This design was run with a modified .lib file in place of the original IHP SG13G2 PDK's. Gate delays, capacitances and power were changed (see the excerpt below), so these are not the results of the original IHP SG13G2. The PDK's .lef, .gds and wire RC files are unchanged.

[config.mk]
export PLATFORM = ihp-sg13g2
export DESIGN_NAME = ttt_processor
export DESIGN_NICKNAME = d
export VERILOG_FILES = /design/src/rtl/ttt_pkg.sv /design/src/rtl/ttt_sat_accum.sv /design/src/rtl/ttt_processor.sv
export SDC_FILE = /design/constraint.sdc
export NUM_CORES = 1
export LEC_CHECK = 0
export BUFFER_PORTS_ARGS = -buffer_cell sg13g2_buf_2
export CORE_ASPECT_RATIO = 1.25
export CORE_UTILIZATION = 64
export DETAILED_ROUTE_END_ITERATION = 10
export LIB_FILES = /design/modified/sg13g2_stdcell_typ_1p20V_25C.lib
export PLACE_DENSITY = 0.95
export SETUP_SLACK_MARGIN = 0.02
export SLEW_MARGIN = 20
export SYNTH_ARGS = -nofsm -noshare
export SYNTH_HDL_FRONTEND = slang
export SYNTH_SLANG_ARGS = --single-unit
[constraint.sdc]
create_clock -name clk -period 7.34 [get_ports clk]
set_clock_uncertainty 0.1 [all_clocks]
set_input_delay 1.468 -clock clk [delete_from_list [all_inputs] [get_ports clk]]
set_output_delay 1.468 -clock clk [all_outputs]
set_load 0.03 [all_outputs]
[src/rtl/ttt_pkg.sv]
// Shared width defaults and FSM state type for the TTT processor.
// Defining TTT_PROCESSOR_REFRACTORY_EN adds the REFRACTORY state and its default length.
package ttt_pkg;

  localparam int DEF_NEW_TOKENS_BITS = 4;
  localparam int DEF_TOKEN_BITS      = 8;
  localparam int DEF_DURATION_BITS   = 8;

`ifdef TTT_PROCESSOR_REFRACTORY_EN
  localparam int DEF_REFRACTORY_CYCLES = 4;
`endif

  typedef enum logic [1:0] {
    IDLE   = 2'd0,
    ACTIVE = 2'd1
`ifdef TTT_PROCESSOR_REFRACTORY_EN
    , REFRACTORY = 2'd2
`endif
  } state_t;

endpackage

[src/rtl/ttt_sat_accum.sv]
// Combinational saturating accumulate: acc + add_tokens - sub_tokens, clamped to the
// signed TOKEN_BITS range. Token inputs must be narrower than the accumulator.
module ttt_sat_accum
  import ttt_pkg::*;
#(
  parameter int NEW_TOKENS_BITS = DEF_NEW_TOKENS_BITS,
  parameter int TOKEN_BITS      = DEF_TOKEN_BITS
) (
  input  logic signed [TOKEN_BITS-1:0]      acc,
  input  logic        [NEW_TOKENS_BITS-1:0] add_tokens,
  input  logic        [NEW_TOKENS_BITS-1:0] sub_tokens,
  output logic signed [TOKEN_BITS-1:0]      result
);

  localparam int WIDE_BITS = TOKEN_BITS + 1;

  logic signed [WIDE_BITS-1:0] acc_wide;
  logic signed [WIDE_BITS-1:0] add_wide;
  logic signed [WIDE_BITS-1:0] sub_wide;
  logic signed [WIDE_BITS-1:0] sum_wide;

  assign acc_wide = {acc[TOKEN_BITS-1], acc};
  assign add_wide = {{(WIDE_BITS-NEW_TOKENS_BITS){1'b0}}, add_tokens};
  assign sub_wide = {{(WIDE_BITS-NEW_TOKENS_BITS){1'b0}}, sub_tokens};
  assign sum_wide = acc_wide + add_wide - sub_wide;

  // One guard bit is enough: a disagreeing top pair means the true sum left the range.
  always_comb begin
    result = sum_wide[TOKEN_BITS-1:0];
    if (sum_wide[WIDE_BITS-1] != sum_wide[TOKEN_BITS-1]) begin
      if (sum_wide[WIDE_BITS-1]) begin
        result = {1'b1, {(TOKEN_BITS-1){1'b0}}};
      end else begin
        result = {1'b0, {(TOKEN_BITS-1){1'b1}}};
      end
    end
  end

endmodule

[src/rtl/ttt_processor.sv]
// Token-threshold trigger: accumulates good/bad tokens and fires a timed active window.
// Defining TTT_PROCESSOR_REFRACTORY_EN inserts a REFRACTORY hold-off after each window.
module ttt_processor
  import ttt_pkg::*;
#(
  parameter int NEW_TOKENS_BITS = DEF_NEW_TOKENS_BITS,
  parameter int TOKEN_BITS      = DEF_TOKEN_BITS,
  parameter int DURATION_BITS   = DEF_DURATION_BITS
`ifdef TTT_PROCESSOR_REFRACTORY_EN
  , parameter int REFRACTORY_CYCLES = DEF_REFRACTORY_CYCLES
`endif
) (
  input  logic                              clk,
  input  logic                              rst_n,
  input  logic                              enable,
  input  logic        [NEW_TOKENS_BITS-1:0] new_good_tokens,
  input  logic        [NEW_TOKENS_BITS-1:0] new_bad_tokens,
  input  logic signed [TOKEN_BITS-1:0]      threshold,
  input  logic        [DURATION_BITS-1:0]   duration,
  output logic        [1:0]                 tstartstop,
  output logic signed [TOKEN_BITS-1:0]      token_count,
  output logic                              active
);

`ifdef TTT_PROCESSOR_REFRACTORY_EN
  localparam logic [DURATION_BITS-1:0] REFRACTORY_LOAD = DURATION_BITS'(REFRACTORY_CYCLES - 1);
`endif

  state_t                       state;
  logic [DURATION_BITS-1:0]     counter;
  logic                         expiry;
  logic                         dropout;
  logic signed [TOKEN_BITS-1:0] accum_base;
  logic signed [TOKEN_BITS-1:0] accum_sum;
  logic signed [TOKEN_BITS-1:0] next_count;

  assign expiry  = (state == ACTIVE) && (counter == '0);
  assign dropout = (state == ACTIVE) && (token_count < threshold);

  // Expiry wins over drop-out, so tokens arriving on the expiry edge land on a cleared count.
  assign accum_base = expiry ? '0 : token_count;

  ttt_sat_accum #(
    .NEW_TOKENS_BITS(NEW_TOKENS_BITS),
    .TOKEN_BITS     (TOKEN_BITS)
  ) u_sat_accum (
    .acc       (accum_base),
    .add_tokens(new_good_tokens),
    .sub_tokens(new_bad_tokens),
    .result    (accum_sum)
  );

  assign next_count = enable ? accum_sum : accum_base;

  always_ff @(posedge clk or negedge rst_n) begin
    if (!rst_n) begin
      state       <= IDLE;
      counter     <= '0;
      token_count <= '0;
      tstartstop  <= 2'b00;
      active      <= 1'b0;
    end else begin
      token_count <= next_count;
      tstartstop  <= 2'b00;
      case (state)
        IDLE: begin
          if (enable && (next_count >= threshold)) begin
            state      <= ACTIVE;
            counter    <= duration;
            tstartstop <= 2'b01;
            active     <= 1'b1;
          end
        end
        ACTIVE: begin
          if (expiry || dropout) begin
            tstartstop <= 2'b10;
            active     <= 1'b0;
`ifdef TTT_PROCESSOR_REFRACTORY_EN
            state      <= REFRACTORY;
            counter    <= REFRACTORY_LOAD;
`else
            state      <= IDLE;
`endif
          end else begin
            counter <= counter - DURATION_BITS'(1);
          end
        end
`ifdef TTT_PROCESSOR_REFRACTORY_EN
        // Tokens keep accumulating here, but firing waits for an enable edge back in IDLE.
        REFRACTORY: begin
          if (counter == '0) begin
            state <= IDLE;
          end else begin
            counter <= counter - DURATION_BITS'(1);
          end
        end
`endif
        default: begin
          state  <= IDLE;
          active <= 1'b0;
        end
      endcase
    end
  end

endmodule
[ihp-sg13g2_excerpts/config.mk]
# Some lines of ihp-sg13g2/config.mk
# A value set with ?= is a default, which the design's own settings replace.
export DONT_USE_CELLS += \
sg13g2_lgcp_1 \
sg13g2_sighold \
sg13g2_slgcp_1 \
sg13g2_dfrbp_2
export IO_PLACER_V ?= Metal2
export IO_PLACER_H ?= Metal3
export MIN_ROUTING_LAYER    ?= Metal2
export MAX_ROUTING_LAYER    ?= Metal5
[ihp-sg13g2_excerpts/tech.lef]
# Some lines of ihp-sg13g2/lef/sg13g2_tech.lef
LAYER Metal1
  TYPE ROUTING ;
  DIRECTION HORIZONTAL ;
  PITCH 0.42 ;
  WIDTH 0.16 ;
END Metal1
LAYER Metal2
  TYPE ROUTING ;
  DIRECTION VERTICAL ;
  PITCH 0.48 ;
  WIDTH 0.20 ;
END Metal2
LAYER Metal3
  TYPE ROUTING ;
  DIRECTION HORIZONTAL ;
  PITCH 0.42 ;
  WIDTH 0.20 ;
END Metal3
LAYER Metal4
  TYPE ROUTING ;
  DIRECTION VERTICAL ;
  PITCH 0.48 ;
  WIDTH 0.20 ;
END Metal4
LAYER Metal5
  TYPE ROUTING ;
  DIRECTION HORIZONTAL ;
  PITCH 0.42 ;
  WIDTH 0.20 ;
END Metal5
# Some lines of ihp-sg13g2/lef/sg13g2_stdcell.lef
SITE CoreSite
  CLASS CORE ;
  SIZE 0.48 BY 3.78 ;
END CoreSite
[ihp-sg13g2_excerpts/setRC.tcl]
# Some lines of ihp-sg13g2/setRC.tcl
# Resistance in kohm and capacitance in pF, per um of wire. Final timing uses extracted values instead.
set_layer_rc -layer Metal2 -resistance 2.53519E-03 -capacitance 1.69121E-04
set_layer_rc -layer Metal3 -resistance 1.54329E-03 -capacitance 1.82832E-04
set_layer_rc -layer Metal4 -resistance 6.31424E-04 -capacitance 1.66454E-04
set_layer_rc -layer Metal5 -resistance 6.84051E-04 -capacitance 8.57431E-05
set_wire_rc -signal -resistance 2.07259E-03 -capacitance 1.73072E-04
set_wire_rc -clock -resistance 2.48603E-03 -capacitance 1.44812E-04
[ihp-sg13g2_excerpts/modified/cells.lib]
/* Modified .lib (not the original IHP SG13G2 values) */
/* Excerpt of the modified library that the flow read. It holds, for a selection of cell families,
   the type with the most total area after synthesis of the first run. Some cells of the worst setup
   path after layout of the first run are included. Delay tables are given for some arcs of that
   path, cut to the rows and columns near its slews and loads. Where several tables fit an arc's
   edges, the slowest sets its delay; tables that set no delay on this path are left out. Further
   tables are examples, with their first few index points only. Everything else is left out. */
/* /design/modified/sg13g2_stdcell_typ_1p20V_25C.lib (modified) */
library (sg13g2_stdcell_typ_1p20V_25C) {
  delay_model : table_lookup;
  capacitive_load_unit (1,pf);
  leakage_power_unit : "1pW";
  time_unit : "1ns";
  voltage_unit : "1V";
  nom_voltage : 1.2;
  power_lut_template (POWER_7x7ds1) {
    variable_1 : input_transition_time;
    variable_2 : total_output_net_capacitance;
  }
  lu_table_template (TIMING_DELAY_7x7ds1) {
    variable_1 : input_net_transition;
    variable_2 : total_output_net_capacitance;
  }
  power_lut_template (passive_POWER_7x1ds1) {
    variable_1 : input_transition_time;
  }
  cell (sg13g2_a21o_1) {
    area : 12.7008;
    pin (X) {
      direction : "output";
      function : "((A1*A2)+B1)";
      timing () {
        related_pin : "A2";
        timing_sense : positive_unate;
        timing_type : combinational;
        when : "!B1";
        cell_rise (TIMING_DELAY_7x7ds1) {
          index_1 ("0.0966, 0.174");
          index_2 ("0.001, 0.0234");
          values ( \
            "0.0801795, 0.128467", \
            "0.0966763, 0.145708" \
          );
        }
      }
    }
    pin (A1) {
      direction : "input";
      capacitance : 0.00353285;
      rise_capacitance : 0.00352297;
      fall_capacitance : 0.00354275;
    }
    pin (A2) {
      direction : "input";
      capacitance : 0.00364954;
      rise_capacitance : 0.00370681;
      fall_capacitance : 0.00359226;
    }
    pin (B1) {
      direction : "input";
      capacitance : 0.00342112;
      rise_capacitance : 0.00350475;
      fall_capacitance : 0.0033375;
    }
  }
  cell (sg13g2_a221oi_1) {
    area : 14.5152;
    cell_leakage_power : 225.734;
    pin (Y) {
      direction : "output";
      function : "!((A1*A2)+(B1*B2)+C1)";
      internal_power () {
        related_pin : "C1";
        rise_power (POWER_7x7ds1) {
          index_1 ("0.0186, 0.0966, 0.174");
          index_2 ("0.001, 0.0234");
          values ( \
            "0.00352849, 0.00382433", \
            "0.00339283, 0.00359806", \
            "0.00352026, 0.00360275" \
          );
        }
      }
    }
    pin (A1) {
      direction : "input";
      capacitance : 0.00385652;
      rise_capacitance : 0.00382362;
      fall_capacitance : 0.0038894;
    }
    pin (A2) {
      direction : "input";
      capacitance : 0.00390321;
      rise_capacitance : 0.00396599;
      fall_capacitance : 0.00384045;
    }
    pin (B1) {
      direction : "input";
      capacitance : 0.00380189;
      rise_capacitance : 0.00379107;
      fall_capacitance : 0.00381271;
    }
    pin (B2) {
      direction : "input";
      capacitance : 0.00392677;
      rise_capacitance : 0.00401082;
      fall_capacitance : 0.00384272;
    }
    pin (C1) {
      direction : "input";
      capacitance : 0.00371267;
      rise_capacitance : 0.00381338;
      fall_capacitance : 0.00361196;
    }
  }
  cell (sg13g2_and2_1) {
    area : 9.072;
    cell_leakage_power : 149.995;
    pin (X) {
      direction : "output";
      function : "(A*B)";
      timing () {
        related_pin : "A";
        timing_sense : positive_unate;
        timing_type : combinational;
        cell_rise (TIMING_DELAY_7x7ds1) {
          index_1 ("0.0186, 0.0966");
          index_2 ("0.001, 0.0234, 0.039");
          values ( \
            "0.0742532, 0.151292, 0.200239", \
            "0.110306, 0.188434, 0.237297" \
          );
        }
      }
    }
    pin (A) {
      direction : "input";
      capacitance : 0.00322905;
      rise_capacitance : 0.00323135;
      fall_capacitance : 0.00322674;
    }
    pin (B) {
      direction : "input";
      capacitance : 0.00322087;
      rise_capacitance : 0.00328866;
      fall_capacitance : 0.00315308;
    }
  }
  cell (sg13g2_buf_2) {
    area : 9.072;
    pin (X) {
      direction : "output";
      function : "A";
      timing () {
        related_pin : "A";
        timing_sense : positive_unate;
        timing_type : combinational;
        cell_fall (TIMING_DELAY_7x7ds1) {
          index_1 ("0.0186, 0.0966");
          index_2 ("0.001, 0.0468");
          values ( \
            "0.0756991, 0.151984", \
            "0.120688, 0.198585" \
          );
        }
      }
    }
    pin (A) {
      direction : "input";
      capacitance : 0.00298596;
      rise_capacitance : 0.00303582;
      fall_capacitance : 0.00293609;
    }
  }
  cell (sg13g2_buf_4) {
    area : 14.5152;
    cell_leakage_power : 310.366;
    pin (X) {
      direction : "output";
      function : "A";
    }
    pin (A) {
      direction : "input";
      capacitance : 0.00422045;
      rise_capacitance : 0.00439949;
      fall_capacitance : 0.00404143;
    }
  }
  cell (sg13g2_dfrbpq_1) {
    area : 48.9888;
    cell_leakage_power : 561.568;
    pin (Q) {
      direction : "output";
      function : "IQ";
      timing () {
        related_pin : "CLK";
        timing_sense : non_unate;
        timing_type : rising_edge;
        cell_rise (TIMING_DELAY_7x7ds1) {
          index_1 ("0.0186, 0.0966");
          index_2 ("0.001, 0.0234, 0.039");
          values ( \
            "0.103166, 0.146227, 0.174816", \
            "0.127963, 0.171403, 0.200068" \
          );
        }
      }
    }
    pin (CLK) {
      direction : "input";
      capacitance : 0.00371137;
      rise_capacitance : 0.00397893;
      fall_capacitance : 0.00339922;
      internal_power () {
        rise_power (passive_POWER_7x1ds1) {
          index_1 ("0.0186, 0.0966, 0.174");
          values ( \
            "0.0146922, 0.0141785, 0.0142136" \
          );
        }
      }
    }
    pin (D) {
      direction : "input";
      capacitance : 0.00190229;
      rise_capacitance : 0.00188877;
      fall_capacitance : 0.00191582;
    }
    pin (RESET_B) {
      direction : "input";
      capacitance : 0.00681612;
      rise_capacitance : 0.00682943;
      fall_capacitance : 0.00680503;
    }
    ff (IQ,IQN) {
      clear : "RESET_B'";
      clocked_on : "CLK";
      next_state : "D";
    }
  }
  cell (sg13g2_inv_1) {
    area : 5.4432;
    cell_leakage_power : 105.215;
    pin (Y) {
      direction : "output";
      function : "!(A)";
      timing () {
        related_pin : "A";
        timing_sense : negative_unate;
        timing_type : combinational;
        cell_rise (TIMING_DELAY_7x7ds1) {
          index_1 ("0.0186, 0.0966");
          index_2 ("0.001, 0.0234");
          values ( \
            "0.0176856, 0.0730113", \
            "0.0342567, 0.109546" \
          );
        }
      }
    }
    pin (A) {
      direction : "input";
      capacitance : 0.00272408;
      rise_capacitance : 0.00277324;
      fall_capacitance : 0.00267492;
    }
  }
  cell (sg13g2_mux2_1) {
    area : 18.144;
    cell_leakage_power : 349.801;
    pin (X) {
      direction : "output";
      function : "(!S*A0)+(S*A1)";
      timing () {
        related_pin : "S";
        timing_sense : negative_unate;
        timing_type : combinational;
        when : "(A0 * !A1)";
        cell_fall (TIMING_DELAY_7x7ds1) {
          index_1 ("0.174, 0.3294, 0.6408");
          index_2 ("0.001, 0.0234");
          values ( \
            "0.148815, 0.199548", \
            "0.172312, 0.223118", \
            "0.206681, 0.257505" \
          );
        }
      }
    }
    pin (A0) {
      direction : "input";
      capacitance : 0.00316983;
      rise_capacitance : 0.00321823;
      fall_capacitance : 0.00312141;
    }
    pin (A1) {
      direction : "input";
      capacitance : 0.00328846;
      rise_capacitance : 0.00333667;
      fall_capacitance : 0.00324024;
    }
    pin (S) {
      direction : "input";
      capacitance : 0.00575735;
      rise_capacitance : 0.00581011;
      fall_capacitance : 0.00570459;
    }
  }
  cell (sg13g2_nand2_1) {
    area : 7.2576;
    cell_leakage_power : 68.2463;
    pin (Y) {
      direction : "output";
      function : "!(A*B)";
    }
    pin (A) {
      direction : "input";
      capacitance : 0.00346312;
      rise_capacitance : 0.00351317;
      fall_capacitance : 0.00341306;
    }
    pin (B) {
      direction : "input";
      capacitance : 0.00357374;
      rise_capacitance : 0.00371524;
      fall_capacitance : 0.00343224;
    }
  }
  cell (sg13g2_nand3_1) {
    area : 9.072;
    pin (Y) {
      direction : "output";
      function : "!(A*B*C)";
      timing () {
        related_pin : "B";
        timing_sense : negative_unate;
        timing_type : combinational;
        cell_rise (TIMING_DELAY_7x7ds1) {
          index_1 ("0.0186, 0.0966, 0.174");
          index_2 ("0.001, 0.0234");
          values ( \
            "0.0221529, 0.0698215", \
            "0.0427852, 0.102317", \
            "0.0540977, 0.128554" \
          );
        }
      }
    }
    pin (A) {
      direction : "input";
      capacitance : 0.00345572;
      rise_capacitance : 0.00349889;
      fall_capacitance : 0.00341256;
    }
    pin (B) {
      direction : "input";
      capacitance : 0.00361139;
      rise_capacitance : 0.00373789;
      fall_capacitance : 0.00348488;
    }
    pin (C) {
      direction : "input";
      capacitance : 0.003575;
      rise_capacitance : 0.0037203;
      fall_capacitance : 0.00342971;
    }
  }
  cell (sg13g2_nor2_1) {
    area : 7.2576;
    cell_leakage_power : 84.582;
    pin (Y) {
      direction : "output";
      function : "!(A+B)";
    }
    pin (A) {
      direction : "input";
      capacitance : 0.00425695;
      rise_capacitance : 0.00421705;
      fall_capacitance : 0.00429685;
    }
    pin (B) {
      direction : "input";
      capacitance : 0.00408668;
      rise_capacitance : 0.00418988;
      fall_capacitance : 0.00398348;
    }
  }
  cell (sg13g2_nor2b_1) {
    area : 9.072;
    pin (Y) {
      direction : "output";
      function : "!(A+!B_N)";
      timing () {
        related_pin : "B_N";
        timing_sense : positive_unate;
        timing_type : combinational;
        cell_fall (TIMING_DELAY_7x7ds1) {
          index_1 ("0.0186, 0.0966, 0.174");
          index_2 ("0.001, 0.0234");
          values ( \
            "0.0612858, 0.117436", \
            "0.0960168, 0.153395", \
            "0.117576, 0.175974" \
          );
        }
      }
    }
    pin (A) {
      direction : "input";
      capacitance : 0.00409287;
      rise_capacitance : 0.00419633;
      fall_capacitance : 0.00398941;
    }
    pin (B_N) {
      direction : "input";
      capacitance : 0.0031723;
      rise_capacitance : 0.00321458;
      fall_capacitance : 0.00313004;
    }
  }
  cell (sg13g2_o21ai_1) {
    area : 9.072;
    cell_leakage_power : 192.493;
    pin (Y) {
      direction : "output";
      function : "!((A1+A2)*B1)";
      timing () {
        related_pin : "A2";
        timing_sense : negative_unate;
        timing_type : combinational;
        cell_rise (TIMING_DELAY_7x7ds1) {
          index_1 ("0.0186, 0.0966, 0.174");
          index_2 ("0.001, 0.0234, 0.039");
          values ( \
            "0.0701806, 0.259637, 0.388483", \
            "0.105477, 0.30239, 0.431659", \
            "0.13025, 0.344154, 0.473948" \
          );
        }
      }
      internal_power () {
        related_pin : "B1";
        rise_power (POWER_7x7ds1) {
          index_1 ("0.0186, 0.0966");
          index_2 ("0.001, 0.0234, 0.039");
          values ( \
            "0.00176066, 0.00229458, 0.00228666", \
            "0.00160122, 0.0020492, 0.00208971" \
          );
        }
      }
    }
    pin (A1) {
      direction : "input";
      capacitance : 0.00394471;
      rise_capacitance : 0.00405309;
      fall_capacitance : 0.00383634;
    }
    pin (A2) {
      direction : "input";
      capacitance : 0.0039085;
      rise_capacitance : 0.00412722;
      fall_capacitance : 0.00368978;
    }
    pin (B1) {
      direction : "input";
      capacitance : 0.00375527;
      rise_capacitance : 0.00386056;
      fall_capacitance : 0.00364998;
    }
  }
  cell (sg13g2_or2_1) {
    area : 9.072;
    cell_leakage_power : 127.533;
    pin (X) {
      direction : "output";
      function : "(A+B)";
      timing () {
        related_pin : "A";
        timing_sense : positive_unate;
        timing_type : combinational;
        cell_rise (TIMING_DELAY_7x7ds1) {
          index_1 ("0.0186, 0.0966, 0.174");
          index_2 ("0.001, 0.0234, 0.039");
          values ( \
            "0.0394567, 0.0856387, 0.116042", \
            "0.0654713, 0.11202, 0.14246", \
            "0.0822479, 0.129405, 0.159816" \
          );
        }
      }
    }
    pin (A) {
      direction : "input";
      capacitance : 0.00254281;
      rise_capacitance : 0.00253308;
      fall_capacitance : 0.00255254;
    }
    pin (B) {
      direction : "input";
      capacitance : 0.00236603;
      rise_capacitance : 0.00241943;
      fall_capacitance : 0.00231263;
    }
  }
  cell (sg13g2_xnor2_1) {
    area : 14.5152;
    cell_leakage_power : 218.139;
    pin (Y) {
      direction : "output";
      function : "!(A^B)";
    }
    pin (A) {
      direction : "input";
      capacitance : 0.0075332;
      rise_capacitance : 0.00757767;
      fall_capacitance : 0.00748872;
    }
    pin (B) {
      direction : "input";
      capacitance : 0.00681834;
      rise_capacitance : 0.00684688;
      fall_capacitance : 0.00678979;
    }
  }
  cell (sg13g2_xor2_1) {
    area : 14.5152;
    pin (X) {
      direction : "output";
      function : "(A^B)";
      timing () {
        related_pin : "B";
        timing_sense : positive_unate;
        timing_type : combinational;
        when : "!A";
        cell_rise (TIMING_DELAY_7x7ds1) {
          index_1 ("0.174, 0.3294");
          index_2 ("0.0234, 0.039");
          values ( \
            "0.312427, 0.420857", \
            "0.350853, 0.459542" \
          );
        }
      }
    }
    pin (A) {
      direction : "input";
      capacitance : 0.00769866;
      rise_capacitance : 0.00779029;
      fall_capacitance : 0.00760702;
    }
    pin (B) {
      direction : "input";
      capacitance : 0.00688172;
      rise_capacitance : 0.00699047;
      fall_capacitance : 0.00677296;
    }
  }
}
The following results are with the modified .lib, not the original.
## After elaboration in Yosys (flattened, before gate mapping)

Index checks and enable logic that the tools add are counted.

- Word-level logic and storage cells: 40
- Register bits: 21

- Mux-type cells: 16
- Add/sub/neg operators: 3
- Reduce and logical (&&, ||, !) cells: 9
- Equality and inequality tests: 5
- $lt $le $gt $ge: 2

Operators with widths:

| operator | count |
|---|---|
| 8-bit two-way mux | 6 |
| 8-bit one-hot mux with 2 select lines | 1 |
| 8-bit by 5-bit adder with 9-bit output | 1 |
| 9-bit by 5-bit subtractor with 9-bit output | 1 |
| 8-bit greater-or-equal comparator | 1 |
| 8-bit zero test | 1 |
| 8-bit less-than comparator | 1 |
| 2-bit one-hot mux with 2 select lines | 2 |
| 8-bit by 1-bit subtractor with 8-bit output (second input constant) | 1 |
| 2-bit two-way mux | 3 |
| 2-bit != test (second input constant) | 2 |
| 1-bit logical AND | 3 |
| 1-bit two-way mux | 3 |
| 3-bit AND reduction | 1 |
| 2-bit by 1-bit == test with 1-bit output (second input constant) | 1 |
| 2-bit zero test | 1 |
| 2-bit by 1-bit != test with 1-bit output (second input constant) | 1 |
| 1-bit one-hot mux with 2 select lines | 1 |
| 2-bit AND reduction | 1 |
| 2-bit nonzero test | 1 |
| 1-bit logical OR | 1 |
| 1-bit != test | 1 |

## Depth between registers and ports, before layout

Gate-level depths: netlist of the first run.

- Depth in word-level cells: 12
- Gate-level depth with buffers: 17
- Depth with buffers taken out: 14

## By module

A second synthesis of the first run with hierarchy kept.

- Cells, all modules: 288
- Area, all modules: 3693.8 sq um

Modules (own cells, without submodules):

| module | times used | area an instance (sq um) | cells each | sequential area each (sq um) |
|---|---|---|---|---|
| ttt_processor | 1 | 2458.2 | 171 | 930.8 |
| ttt_sat_accum | 1 | 1235.5 | 117 | 0.0 |

## Worst setup path after synthesis of the first run

OpenSTA, ideal clock, no wires.

- Path kind: input -> register
- Start: input new_bad_tokens[1]
- End: register counter[7]
- Stages: 15
- Arrival time: 3.570 ns
- Data required time: 7.163 ns
- Setup slack: 3.593 ns
- Path through: nor2b_1 nor3_1 a21oi_1 o21ai_1 xor2_1 a221oi_1 o21ai_1 o21ai_1 o21ai_1 a21o_1 a221oi_1 o21ai_1 buf_4 nand2_2 mux2_1

- Word-level cells in the longest chain between the ends: 8

Ends and longest elaborated chain:

| element | RTL line | source |
|---|---|---|
| from (decl) | ttt_processor.sv:17 | `input logic [NEW_TOKENS_BITS-1:0] new_bad_tokens,` |
| 9-bit by 5-bit subtractor with 9-bit output * | ttt_sat_accum.sv:25 | `assign sum_wide = acc_wide + add_wide - sub_wide;` |
| 8-bit two-way mux / 1-bit != test (equally long branches) | ttt_sat_accum.sv:31, ttt_sat_accum.sv:30 |  |
| 8-bit two-way mux * | ttt_sat_accum.sv:30 | `if (sum_wide[WIDE_BITS-1] != sum_wide[TOKEN_BITS-1]) begin` |
| 8-bit two-way mux * | ttt_processor.sv:53 | `assign next_count = enable ? accum_sum : accum_base;` |
| 8-bit greater-or-equal comparator * | ttt_processor.sv:67 | `if (enable && (next_count >= threshold)) begin` |
| 1-bit logical AND * | ttt_processor.sv:67 |  |
| 2-bit != test (no line) * | -- |  |
| 3-bit AND reduction (no line) * | -- |  |
| to (signal assigned) | ttt_processor.sv:69 | `counter <= duration;` |
| to (signal assigned) | ttt_processor.sv:85 | `counter <= counter - DURATION_BITS'(1);` |
| to (decl) | ttt_processor.sv:30 | `logic [DURATION_BITS-1:0] counter;` |

Every way passes the cells marked *; elsewhere a longest branch is shown, timed or not.
A chain may end at the register's enable or synchronous reset.

## Final worst setup path of the first run

- Start: input new_bad_tokens[1]
- End: register counter[1]

Same word-level chain as after synthesis.

## Use of the excerpt's cells after synthesis of the first run

Cells by type:

| cell type | count | area (sq um) |
|---|---|---|
| dfrbpq_1 | 19 | 930.8 |
| o21ai_1 | 38 | 344.7 |
| a221oi_1 | 17 | 246.8 |
| nor2_1 | 32 | 232.2 |
| nand2_1 | 30 | 217.7 |
| a21o_1 | 16 | 203.2 |
| nand3_1 | 18 | 163.3 |
| nor2b_1 | 14 | 127.0 |
| and2_1 | 13 | 117.9 |
| xnor2_1 | 8 | 116.1 |
| inv_1 | 21 | 114.3 |
| mux2_1 | 6 | 108.9 |
| buf_4 | 5 | 72.6 |
| xor2_1 | 4 | 58.1 |
| buf_2 | 5 | 45.4 |
| or2_1 | 2 | 18.1 |
| other types (13) | 104 | 1055.5 |
| all cells | 352 | 4172.6 |

## Slew, load and delay along the final worst setup path of the first run

Loads are pin plus wire capacitance. Wire resistance can move a delay away from a plain table lookup.

- Path kind: input -> register
- Arrival at the input port: 1.4680 ns

Arcs:

| cell type | pins | edge in and out | input wire delay (ns) | input transition (ns) | fanout | output load (pF) | arc delay (ns) | arrival at the output (ns) |
|---|---|---|---|---|---|---|---|---|
| buf_2 | A to X | fall to fall | 0.0000 | 0.0001 | 4 | 0.0192 | 0.0951 | 1.5631 |
| nor2b_1 | B_N to Y | fall to fall | 0.0002 | 0.0504 | 1 | 0.0046 | 0.0844 | 1.6477 |
| nor3_1 | C to Y | fall to rise | 0.0000 | 0.0321 | 1 | 0.0060 | 0.1080 | 1.7557 |
| a21oi_1 | B1 to Y | rise to fall | 0.0000 | 0.1169 | 1 | 0.0050 | 0.0421 | 1.7979 |
| o21ai_1 | A2 to Y | fall to rise | 0.0000 | 0.0447 | 2 | 0.0156 | 0.2074 | 2.0053 |
| xor2_1 | B to X | rise to rise | 0.0001 | 0.2267 | 5 | 0.0282 | 0.3586 | 2.3640 |
| a221oi_1 | A2 to Y | rise to fall | 0.0003 | 0.3361 | 2 | 0.0136 | 0.1530 | 2.5173 |
| o21ai_1 | A1 to Y | fall to rise | 0.0002 | 0.1065 | 6 | 0.0397 | 0.4462 | 2.9637 |
| o21ai_1 | A2 to Y | rise to fall | 0.0009 | 0.4930 | 4 | 0.0206 | 0.3092 | 3.2738 |
| o21ai_1 | B1 to Y | fall to rise | 0.0001 | 0.2442 | 2 | 0.0091 | 0.1447 | 3.4186 |
| a21o_1 | A2 to X | rise to rise | 0.0001 | 0.1709 | 1 | 0.0058 | 0.1064 | 3.5251 |
| a221oi_1 | B2 to Y | rise to fall | 0.0001 | 0.0273 | 1 | 0.0057 | 0.0498 | 3.5749 |
| o21ai_1 | A1 to Y | fall to rise | 0.0000 | 0.0592 | 2 | 0.0129 | 0.1990 | 3.7740 |
| buf_1 | A to X | rise to rise | 0.0002 | 0.1890 | 8 | 0.0441 | 0.2872 | 4.0613 |
| mux2_1 | S to X | rise to fall | 0.0003 | 0.2294 | 1 | 0.0047 | 0.1655 | 4.2271 |
| nand3_1 | B to Y | fall to rise | 0.0000 | 0.0301 | 1 | 0.0046 | 0.0332 | 4.2603 |

- Arrival time: 4.2604 ns
- Data required time: 7.4172 ns
- Setup slack: 3.1568 ns

The following results are with the modified .lib, not the original.
==> results of run 1 <==
-- cell usage after synthesis (6+ instances only) --
cell type        number  share of area (%)
sg13g2_a21o_1        16                4.9
sg13g2_a21oi_1       22                4.8
sg13g2_a221oi_1      17                5.9
sg13g2_a22oi_1       13                3.4
sg13g2_and2_1        13                2.8
sg13g2_and3_1         8                2.4
sg13g2_buf_1          8                1.4
sg13g2_dfrbpq_1      19                 22
sg13g2_inv_1         21                2.7
sg13g2_mux2_1         6                2.6
sg13g2_nand2_1       30                5.2
sg13g2_nand2b_1      17                3.7
sg13g2_nand3_1       18                3.9
sg13g2_nand4_1       10                2.6
sg13g2_nor2_1        32                5.6
sg13g2_nor2b_1       14                3.0
sg13g2_nor3_1        12                2.6
sg13g2_o21ai_1       38                8.3
sg13g2_xnor2_1        8                2.8
-- sequential cells by signal, summed over array words and instances, names as in the netlist --
name,cells
active,1
counter,8
tstartstop,2
token_count,8
-- cell type report --
class                      instances  area [um2]
fill                             315        1653
timing repair buffer              57       480.8
multi-input combinational        294        2952
clock buffer                       6       87.09
inverter                          21       114.3
sequential                        19       930.8
-- metal layers --
metal / vias to the layer above / track usage (%) / wire [um]
Metal1: 1376 / - / -
Metal2: 1225 / 28.54 / 5090
Metal3: 150 / 11.94 / 3263
Metal4: 0 / 0.5201 / 824
Metal5: - / 0 / 0
-- how the worst max path moves through the flow --
stage                       startpoint          to  cells past startpoint
CTS                  new_bad_tokens[1]  counter[1]                     16
global placement    new_good_tokens[1]  counter[1]                     16
floorplan            new_bad_tokens[1]  counter[7]                     15
detailed placement   new_bad_tokens[1]  counter[1]                     16
finish               new_bad_tokens[1]  counter[1]                     16
global route         new_bad_tokens[1]  counter[1]                     16
-- cell families (layout without fill, tap and decap cells) --
group | count (synthesis) | count (layout) | share of synthesized area [%]
AND/OR/NAND/NOR | 170 | 170 | 36.74
AO/OA/AOI/OAI | 106 | 106 | 27.21
buffers and inverters | 39 | 84 | 6.957
flip-flops | 19 | 19 | 22.31
XOR/XNOR | 12 | 12 | 4.174
multiplexers | 6 | 6 | 2.609
-- critical path: stages --
cell	delay, ns
sg13g2_buf_2	0.10
sg13g2_nor2b_1	0.08
sg13g2_nor3_1	0.11
sg13g2_a21oi_1	0.04
sg13g2_o21ai_1	0.21
sg13g2_xor2_1	0.36
sg13g2_a221oi_1	0.15
sg13g2_o21ai_1	0.45
sg13g2_o21ai_1	0.31
sg13g2_o21ai_1	0.14
sg13g2_a21o_1	0.11
sg13g2_a221oi_1	0.05
sg13g2_o21ai_1	0.20
sg13g2_buf_1	0.29
sg13g2_mux2_1	0.17
sg13g2_nand3_1	0.03
-- report_power, final --
group	internal, mW	switching (mW)
combinational	0.195	0.371
sequential	0.282	0.0456
clock	0.0261	0.0296
total	0.503	0.446
==> results.json, run 1 <==
{
  "run_status": "finished, final reports clean",
  "reg2reg_from": "counter[1]",
  "largest_net_degree_at_the_start_of_global_routing": 9,
  "post-route-period-util_pct": 56.99,
  "worst_slew_margin_rel_pct": 80.34,
  "h_tree_lvl_count": 2,
  "area_growth_syn_to_layout_pct": 9.391,
  "clk_transition_reported_paths_ns": 0.06,
  "crit_path_max_fanout": 8,
  "diodes": 0,
  "synth_fp_nets": 379,
  "grt_pass1_vias": 2558,
  "yosysSeqAreaShare_pct": 22.31,
  "rr_endpoint": "counter[1]",
  "dp_worst_setup_slack_ns": 2.996,
  "synth.yosys.warnings": 1,
  "cts_tree": "built",
  "layout_common_cells": "sg13g2_o21ai_1 (38), sg13g2_buf_2 (37), sg13g2_nor2_1 (32), sg13g2_nand2_1 (30), sg13g2_a21oi_1 (22)",
  "sink_count_of_the_clock_tree": 19,
  "placementRows": 23,
  "min_to": "token_count[2]",
  "worstSetupEndpointType": "register",
  "drv.max_cap_violation_count": 0,
  "ratio_of_cells_with_drive_above_1_in_the_final_layout_pct": 11.59,
  "hpwl_um": 7391,
  "setup_total_neg_slack_ns": 0,
  "total_number_of_nets_in_the_final_design": 425,
  "worst_setup_path_start_kind": "primary input",
  "slew_viols_final": 0,
  "max_clock_freq_mhz": 239.1,
  "ys_types": 29,
  "drt-pass1-iter-count": 5,
  "ctsRootBufferMaster": "sg13g2_buf_4",
  "holdWs_ns": 0.1558,
  "grt_setup_unrepaired": "no",
  "grt.total_usage_pct": 9.820,
  "syn_area_per_cell_um2": 11.86,
  "hold_class": "register to register",
  "synthesis.instances": 352,
  "design.core.area_mm2": 0.006218,
  "totalPowerFinal_mw": 0.9492,
  "clock_period_minus_final_worst_setup_slack_ns": 4.183,
  "synth_seq_cells": 19,
  "tightestPinTransition_ns": 0.4930,
  "post_dp_cell_area_mm2": 0.004478,
  "first_pass_grt_wire_length_um": 15350,
  "floorplan.tapcells": 0,
  "post-route-cell-area_mm2": 0.004565,
  "gr-total-overflow": 0,
  "stdcell_count": 397,
  "p_leak_nw": 127.6,
  "worstPathRequired_ns": 7.42,
  "drt-total-wl_um": 9178,
  "die_x_um": 107.2,
  "powerDensity_mw_per_mm2": 207.9,
  "drv_fanout": 0,
  "layout.core_utilization_pct": 73.42,
  "post-cts-setup-buffers": 0,
  "timing.setup.critical_path_class": "primary input to register",
  "detail-route-antenna-nets": 0,
  "wl_per_cell_um": 23.12,
  "whs_path_depth": 2,
  "antenna_violations_before_repair": 0,
  "setup_slack_ns": 3.157,
  "clock_latency_ns": 0.25,
  "max-clock-path-buffers": 2,
  "arrival_time_worst_endpoint_ns": 4.26,
  "post_synth_instance_area_mm2": 0.004173,
  "number_of_gates_given_a_new_drive_strength_after_cts": 0,
  "timing.hold.worst.start": "token_count[2]",
  "place.gp.congestion": 0.4912,
  "vdd.ir_drop.worst_mv": 1.837,
  "floorplan.initialDensity_pct": 67.11,
  "ctsHoldBuffers": 0,
  "hold_viol": 0,
  "die_area_mm2": 0.01343,
  "detail_route.drc_violations": 0,
  "placedCellCount": 391,
  "cts_made_buffers": 5,
  "top_level_i_o_count": 38,
  "placement.io_buffers": 37,
  "detailedRoute.firstIterationViolations": 323,
  "dominantRegCellSynth": "sg13g2_dfrbpq_1",
  "final_setup_violation_count": 0,
  "vias_per_cell": 6.929,
  "layout_commonest_cell": "sg13g2_o21ai_1",
  "die_h_um": 125.3,
  "rrSetupSlack_ns": 3.75,
  "vias": 2751,
  "r2r_cells": 15
}
Power figures use the tool's default switching activity.
==> run 2, diff against run 1 <==
--- a/config.mk
+++ b/config.mk
@@ -5,12 +5,13 @@
 export SDC_FILE = /design/constraint.sdc
 export NUM_CORES = 1
 export LEC_CHECK = 0
+export ABC_AREA = 1
 export BUFFER_PORTS_ARGS = -buffer_cell sg13g2_buf_2
 export CORE_ASPECT_RATIO = 1.25
-export CORE_UTILIZATION = 64
+export CORE_UTILIZATION = 57
 export DETAILED_ROUTE_END_ITERATION = 10
 export LIB_FILES = /design/modified/sg13g2_stdcell_typ_1p20V_25C.lib
-export PLACE_DENSITY = 0.95
+export PLACE_DENSITY = 0.91
 export SETUP_SLACK_MARGIN = 0.02
 export SLEW_MARGIN = 20
 export SYNTH_ARGS = -nofsm -noshare
==> constraint.sdc (replaced) <==
create_clock -name clk -period 4.3 [get_ports clk]
set_clock_uncertainty 0.1 [all_clocks]
set_input_delay 0.86 -clock clk [delete_from_list [all_inputs] [get_ports clk]]
set_output_delay 0.86 -clock clk [all_outputs]
set_load 0.03 [all_outputs]
The following results are with the modified .lib, not the original.
==> run 2 against run 1 <==
Routed wire length shrank 35%. Via count shrank 34%. Design area shrank 21%.
==> results.json, run 2 <==
{
  "grt_setup_unrepaired": "no",
  "cp_common_cell": "sg13g2_nand2_2",
  "placementRows": 21,
  "ctsHoldBuffers": 0,
  "placement.io_buffers": 37,
  "use_metal2_pct": 21.55,
  "crit_path_max_fanout": 8,
  "endpoint": "counter[2]",
  "tightestPinTransition_ns": 0.5089,
  "drt-pass1-iter-count": 4,
  "final_setup_violation_count": 0,
  "synth_fp_nets": 311,
  "number_of_gates_given_a_new_drive_strength_after_cts": 0,
  "vias": 1820,
  "rrSetupSlack_ns": 1.41,
  "floorplan.initialDensity_pct": 60.32,
  "detailedRoute.firstIterationViolations": 101,
  "largest_net_degree_at_the_start_of_global_routing": 9,
  "first_pass_grt_wire_length_um": 10110,
  "timing.hold.worst.start": "counter[1]",
  "die_x_um": 101.7,
  "cell_type_contributing_the_most_total_cell_area_after_synthesis": "sg13g2_dfrbpq_1",
  "placedCellCount": 324,
  "hpwl_um": 5095,
  "gr-total-overflow": 0,
  "top_post_synthesis_cells_by_area": "sg13g2_dfrbpq_1 (29%), sg13g2_nand2_1 (18%), sg13g2_nand3_1 (8.9%), sg13g2_inv_1 (8.4%), sg13g2_nand2_2 (7.6%)",
  "vdd.ir_drop.worst_mv": 3.582,
  "cp-startpoint": "counter[0]",
  "holdWs_ns": 0.1276,
  "drt-total-wl_um": 6004,
  "layout_commonest_cell": "sg13g2_nand2_1",
  "clk_transition_reported_paths_ns": 0.05,
  "globalRoutemetal3Util_pct": 9.535,
  "worstSetupEndpointType": "register",
  "hold_viol": 0,
  "powerDensity_mw_per_mm2": 359.2,
  "dominantRegCellSynth": "sg13g2_dfrbpq_1",
  "h_tree_lvl_count": 2,
  "detail-route-antenna-nets": 0,
  "cts_made_buffers": 5,
  "drv_fanout": 0,
  "antenna_violations_before_repair": 0,
  "drv.max_cap_violation_count": 0,
  "ctsRootBufferMaster": "sg13g2_buf_4",
  "area_growth_syn_to_layout_pct": 13.56,
  "setup_total_neg_slack_ns": 0,
  "globalRoute.busiestLayer": "Metal2",
  "grt.total_usage_pct": 7.403,
  "max_clock_freq_mhz": 345.6,
  "top_level_i_o_count": 38,
  "yosys-top-cells-count": "sg13g2_nand2_1 (78), sg13g2_inv_1 (49), sg13g2_nand3_1 (31), sg13g2_nand2_2 (22), sg13g2_dfrbpq_1 (19)",
  "clock_latency_ns": 0.25,
  "floorplan.tapcells": 0,
  "run_status": "finished, final reports clean",
  "total_number_of_nets_in_the_final_design": 358,
  "synth_seq_cells": 19,
  "post-cts-setup-buffers": 0,
  "max-clock-path-buffers": 2,
  "whs_path_depth": 2,
  "stdcell_count": 330,
  "synth.yosys.warnings": 1,
  "die_area_mm2": 0.01204,
  "wl_per_cell_um": 18.19,
  "syn_area_per_cell_um2": 11.17,
  "post-route-period-util_pct": 67.29,
  "worst_slew_margin_rel_pct": 79.70,
  "p_leak_nw": 114.4,
  "clock_period_minus_final_worst_setup_slack_ns": 2.893,
  "crit_path_top_delay_cell": "sg13g2_nand4_1",
  "sink_count_of_the_clock_tree": 19,
  "rr_endpoint": "counter[2]",
  "vias_per_cell": 5.515,
  "worstPathRequired_ns": 4.37,
  "synthesis.instances": 284,
  "post-route-cell-area_mm2": 0.003602,
  "slowest_delay_ns": 0.41,
  "totalPowerFinal_mw": 1.294,
  "arrival_time_worst_endpoint_ns": 2.97,
  "die_h_um": 118.4,
  "post_synth_instance_area_mm2": 0.003172,
  "design.core.area_mm2": 0.005258,
  "layout_common_cells": "sg13g2_nand2_1 (78), sg13g2_inv_1 (49), sg13g2_buf_2 (37), sg13g2_nand3_1 (31), sg13g2_nand2_2 (22)",
  "r2r_cells": 28,
  "post_dp_cell_area_mm2": 0.003514,
  "diodes": 0,
  "hold_class": "register to register",
  "synth_most_common_cell": "sg13g2_nand2_1",
  "grt_pass1_vias": 1742,
  "ys_types": 24,
  "top_regs": "counter x8, token_count x8, tstartstop x2",
  "timing.setup.critical_path_class": "register to register",
  "cts_tree": "built",
  "yosysSeqAreaShare_pct": 29.35,
  "detail_route.drc_violations": 0,
  "ratio_of_cells_with_drive_above_1_in_the_final_layout_pct": 24.85,
  "reg2reg_from": "counter[0]",
  "grt_use_metal4_pct": 0.4120,
  "place.gp.congestion": 0.5000,
  "synthDominantCellAreaShare_pct": 29.35,
  "slew_viols_final": 0,
  "worst_setup_path_start_kind": "register"
}
run 2: cell types whose count changed after synthesis, moves of 17 or more:
| cell | delta |
|---|---|
| sg13g2_o21ai_1 | -26 |
| sg13g2_nand2_2 | +21 |
| sg13g2_nor2_1 | -23 |
| sg13g2_a221oi_1 | -17 |
| sg13g2_inv_1 | +28 |
| sg13g2_nand2_1 | +48 |
run 2: worst min-delay path by stage:
stage	to	slack, ns
6_report	counter[1]	0.13
5_1_grt	counter[1]	0.15
4_1_cts	counter[1]	0.13
3_5_place_dp	counter[1]	0.12
3_3_place_gp	counter[3]	0.11
2_1_floorplan	counter[3]	0.1
run 2: logic make-up (layout without fill, tap and decap cells):
group	count (synthesis)	after routing	share of synthesized area [%]
simple gates	151	151	39.93
buf+inv	62	108	12.07
compound gates	40	40	12.92
flops	19	19	29.35
xor+xnor	10	10	4.577
mux	2	2	1.144
run 2: metrics by stage:
step                setup WS, ns  utilization (%)
floorplan                  1.791                -
global placement           1.430            66.84
detailed placement         1.339            66.84
CTS                        1.451            68.50
global route               1.112            68.50
finish                     1.407            68.50
run 2: area by class of cell:
| type | count | area (um2) |
|---|---|---|
| timing repair buffer | 44 | 386.5 |
| multi-input combinational | 203 | 1858 |
| fill | 308 | 1657 |
| inverter | 58 | 339.3 |
| clock buffer | 6 | 87.09 |
| sequential | 19 | 930.8 |
run 2: power by group:
| group | internal [mW] | total (mW) | switching, mW |
|---|---|---|---|
| clock network | 0.0444 | 0.0906 | 0.0461 |
| registers | 0.474 | 0.534 | 0.0598 |
| logic | 0.223 | 0.669 | 0.446 |
run 2: worst max-delay path: cells and delay by family (launching register included):
family                 cells  cell delay [ns]
AOI/OAI and AO/OA          1             0.29
buffers and inverters      6             0.55
and+or+nand+nor           21             1.70
DFF                        1             0.15
run 2: per-layer routing:
layer / part of all wire, % / routed length, um
Metal4: 4.7 / 280
Metal5: 0 / 0
Metal3: 37 / 2221
Metal2: 58 / 3502
==> run 3, diff against run 2 <==
==> constraint.sdc (replaced) <==
create_clock -name clk -period 2.7 [get_ports clk]
set_clock_uncertainty 0.1 [all_clocks]
set_input_delay 0.54 -clock clk [delete_from_list [all_inputs] [get_ports clk]]
set_output_delay 0.54 -clock clk [all_outputs]
set_load 0.03 [all_outputs]
The following results are with the modified .lib, not the original.
==> run 3 against run 2 <==
Routed wire length increased by 7.2%. Die area unchanged. Power increased by 70%. Design area increased by 6.6%. Sequential power increased by 59%. First-iteration DRC count increased by 30%. Combinational power increased by 79%. Critical endpoint is now counter[7]. Largest cell class unchanged.
==> results.json, run 3 (synthesis gave the netlist of run 2 again) <==
{
  "rr_endpoint": "counter[7]",
  "post_route_metal2_wirelength_um": 3958,
  "whs_path_depth": 2,
  "die_area_mm2": 0.01204,
  "layout_common_cells": "sg13g2_nand2_1 (69), sg13g2_inv_1 (45), sg13g2_buf_2 (38), sg13g2_nand3_1 (31), sg13g2_nand2_2 (31)",
  "worstPathRequired_ns": 2.78,
  "grt.total_usage_pct": 7.152,
  "reg2reg_from": "counter[0]",
  "total_internal_power_mw": 1.250,
  "powerDensity_mw_per_mm2": 571.1,
  "worstSetupEndpointType": "register",
  "min_to": "counter[3]",
  "sink_count_of_the_clock_tree": 19,
  "top_regs": "counter x8, token_count x8, tstartstop x2",
  "p_leak_nw": 107.4,
  "filler_cell_count": 278,
  "area.sequential_um2": 936.2,
  "hpwl_um": 5058,
  "rrSetupSlack_ns": 0.16,
  "share_comb_of_total_power_pct": 54.5,
  "multiInputGateArea_mm2": 0.001898,
  "cts_tree": "built",
  "timing.setup.critical_path_class": "register to register",
  "clock_period_minus_final_worst_setup_slack_ns": 2.542,
  "antenna_violations_before_repair": 0,
  "ctsRootBufferMaster": "sg13g2_buf_4",
  "place.gp.congestion": 0.4954,
  "crit_path_max_fanout": 8,
  "design.core.area_mm2": 0.005258,
  "hold_class": "register to register",
  "ratio_of_cells_with_drive_above_1_in_the_final_layout_pct": 29.34,
  "slowest_delay_ns": 0.19,
  "crit_path_top_delay_cell": "sg13g2_nand3_1",
  "gr-total-overflow": 0,
  "largest_net_degree_at_the_start_of_global_routing": 9,
  "detailedRoute.firstIterationViolations": 131,
  "metal4WireLength_um": 251,
  "first_pass_grt_wire_length_um": 9619,
  "timing.hold.worst.start": "counter[3]",
  "post-route-period-util_pct": 94.16,
  "top_level_i_o_count": 38,
  "power.switching_fraction_pct": 43.00,
  "grt_pass1_vias": 1659,
  "vdd.ir_drop.worst_mv": 7.338,
  "worst_slew_margin_rel_pct": 85.96,
  "seqPwrFrac_pct": 38.8,
  "slew_viols_final": 0,
  "diodes": 0,
  "detail_route.drc_violations": 0,
  "drv.max_cap_violation_count": 0,
  "tightestPinTransition_ns": 0.3521,
  "die_h_um": 118.4,
  "floorplan.initialDensity_pct": 60.32,
  "clk_transition_reported_paths_ns": 0.06,
  "cp_common_cell": "sg13g2_nand2_2",
  "p_switching_mw": 0.9431,
  "drt-pass1-iter-count": 4,
  "vias": 1895,
  "r2r_cells": 38,
  "max_clock_freq_mhz": 393.3,
  "clockPowerShare_pct": 6.7,
  "placementRows": 21,
  "arrival_time_worst_endpoint_ns": 2.62,
  "run_status": "finished, final reports clean",
  "max-clock-path-buffers": 2,
  "total_number_of_nets_in_the_final_design": 379,
  "post_dp_cell_area_mm2": 0.003531,
  "detail-route-antenna-nets": 0,
  "metal3RoutedLength_um": 2226,
  "worst_setup_path_start_kind": "register",
  "final_setup_violation_count": 0,
  "placement.io_buffers": 37,
  "floorplan.tapcells": 0,
  "hold_viol": 0,
  "drt-total-wl_um": 6436,
  "vias_per_cell": 5.399,
  "layout_commonest_cell": "sg13g2_nand2_1",
  "area_growth_syn_to_layout_pct": 21.11,
  "die_x_um": 101.7,
  "clock_latency_ns": 0.25,
  "wl_per_cell_um": 18.34,
  "cts_made_buffers": 5,
  "h_tree_lvl_count": 2,
  "totalPowerFinal_mw": 2.194,
  "drv_fanout": 0,
  "post-route-cell-area_mm2": 0.003841
}
[run 3: power groups by stage]
stage          logic, mW  clock network, mW  registers [mW]
2_1_floorplan      0.783                  0           0.896
3_3_place_gp        1.03                  0           0.853
3_5_place_dp        1.05                  0           0.855
4_1_cts             1.06              0.148           0.847
5_1_grt             1.31              0.162           0.863
6_report            1.20              0.147           0.851
[run 3: worst max-delay path by stage]
stage / startpoint / endpoint / slack, ns / cells past startpoint
CTS: counter[0] / counter[0] / 0.04 / 39
finish: counter[0] / counter[7] / 0.16 / 38
detailed placement: counter[0] / counter[0] / 0.05 / 39
global route: counter[1] / counter[3] / -0.02 / 38
global placement: counter[0] / counter[1] / 0.16 / 39
floorplan: new_bad_tokens[1] / counter[0] / 0.51 / 32
[run 3: layer usage]
metal / up-vias / share of wire, % / track usage (%)
Metal1: 1031 / - / -
Metal2: 817 / 61 / 20.97
Metal3: 47 / 35 / 9.269
Metal4: 0 / 3.9 / 0.1648
Metal5: - / 0 / 0
[run 3: layout make-up]
class                   instances  area share (%)
clock buffers                   6           2.267
inverters                      58           9.022
repair buffers                 65           14.93
multi-input cells             203           49.41
flip-flops and latches         19           24.37
[run 3: critical path: cells and delay by family, from the launching register on]
kind / cells / cell delay, ns
AOI/OAI and AO/OA: 2 / 0.15
buffers and inverters: 7 / 0.47
and+or+nand+nor: 29 / 1.58
DFF: 1 / 0.14
[run 3: per-stage QoR]
step,setup WS [ns],hold slack (ns),cells,utilization [%],setup TNS (ns)
5_1_grt,-0.02380,0.1336,351,73.05,-0.1477
2_1_floorplan,0.5107,0.09546,284,-,0
6_report,0.1576,0.1179,351,73.05,0
3_5_place_dp,0.05491,0.1058,326,67.15,0
4_1_cts,0.04308,0.1170,332,68.81,0
3_3_place_gp,0.1607,0.1034,326,67.15,0
[run 3: timing repair]
item,in CTS,in global routing
hold buffers,0,0
setup buffers,0,19
resized for setup,0,23
endpoints found under the setup margin,0,9
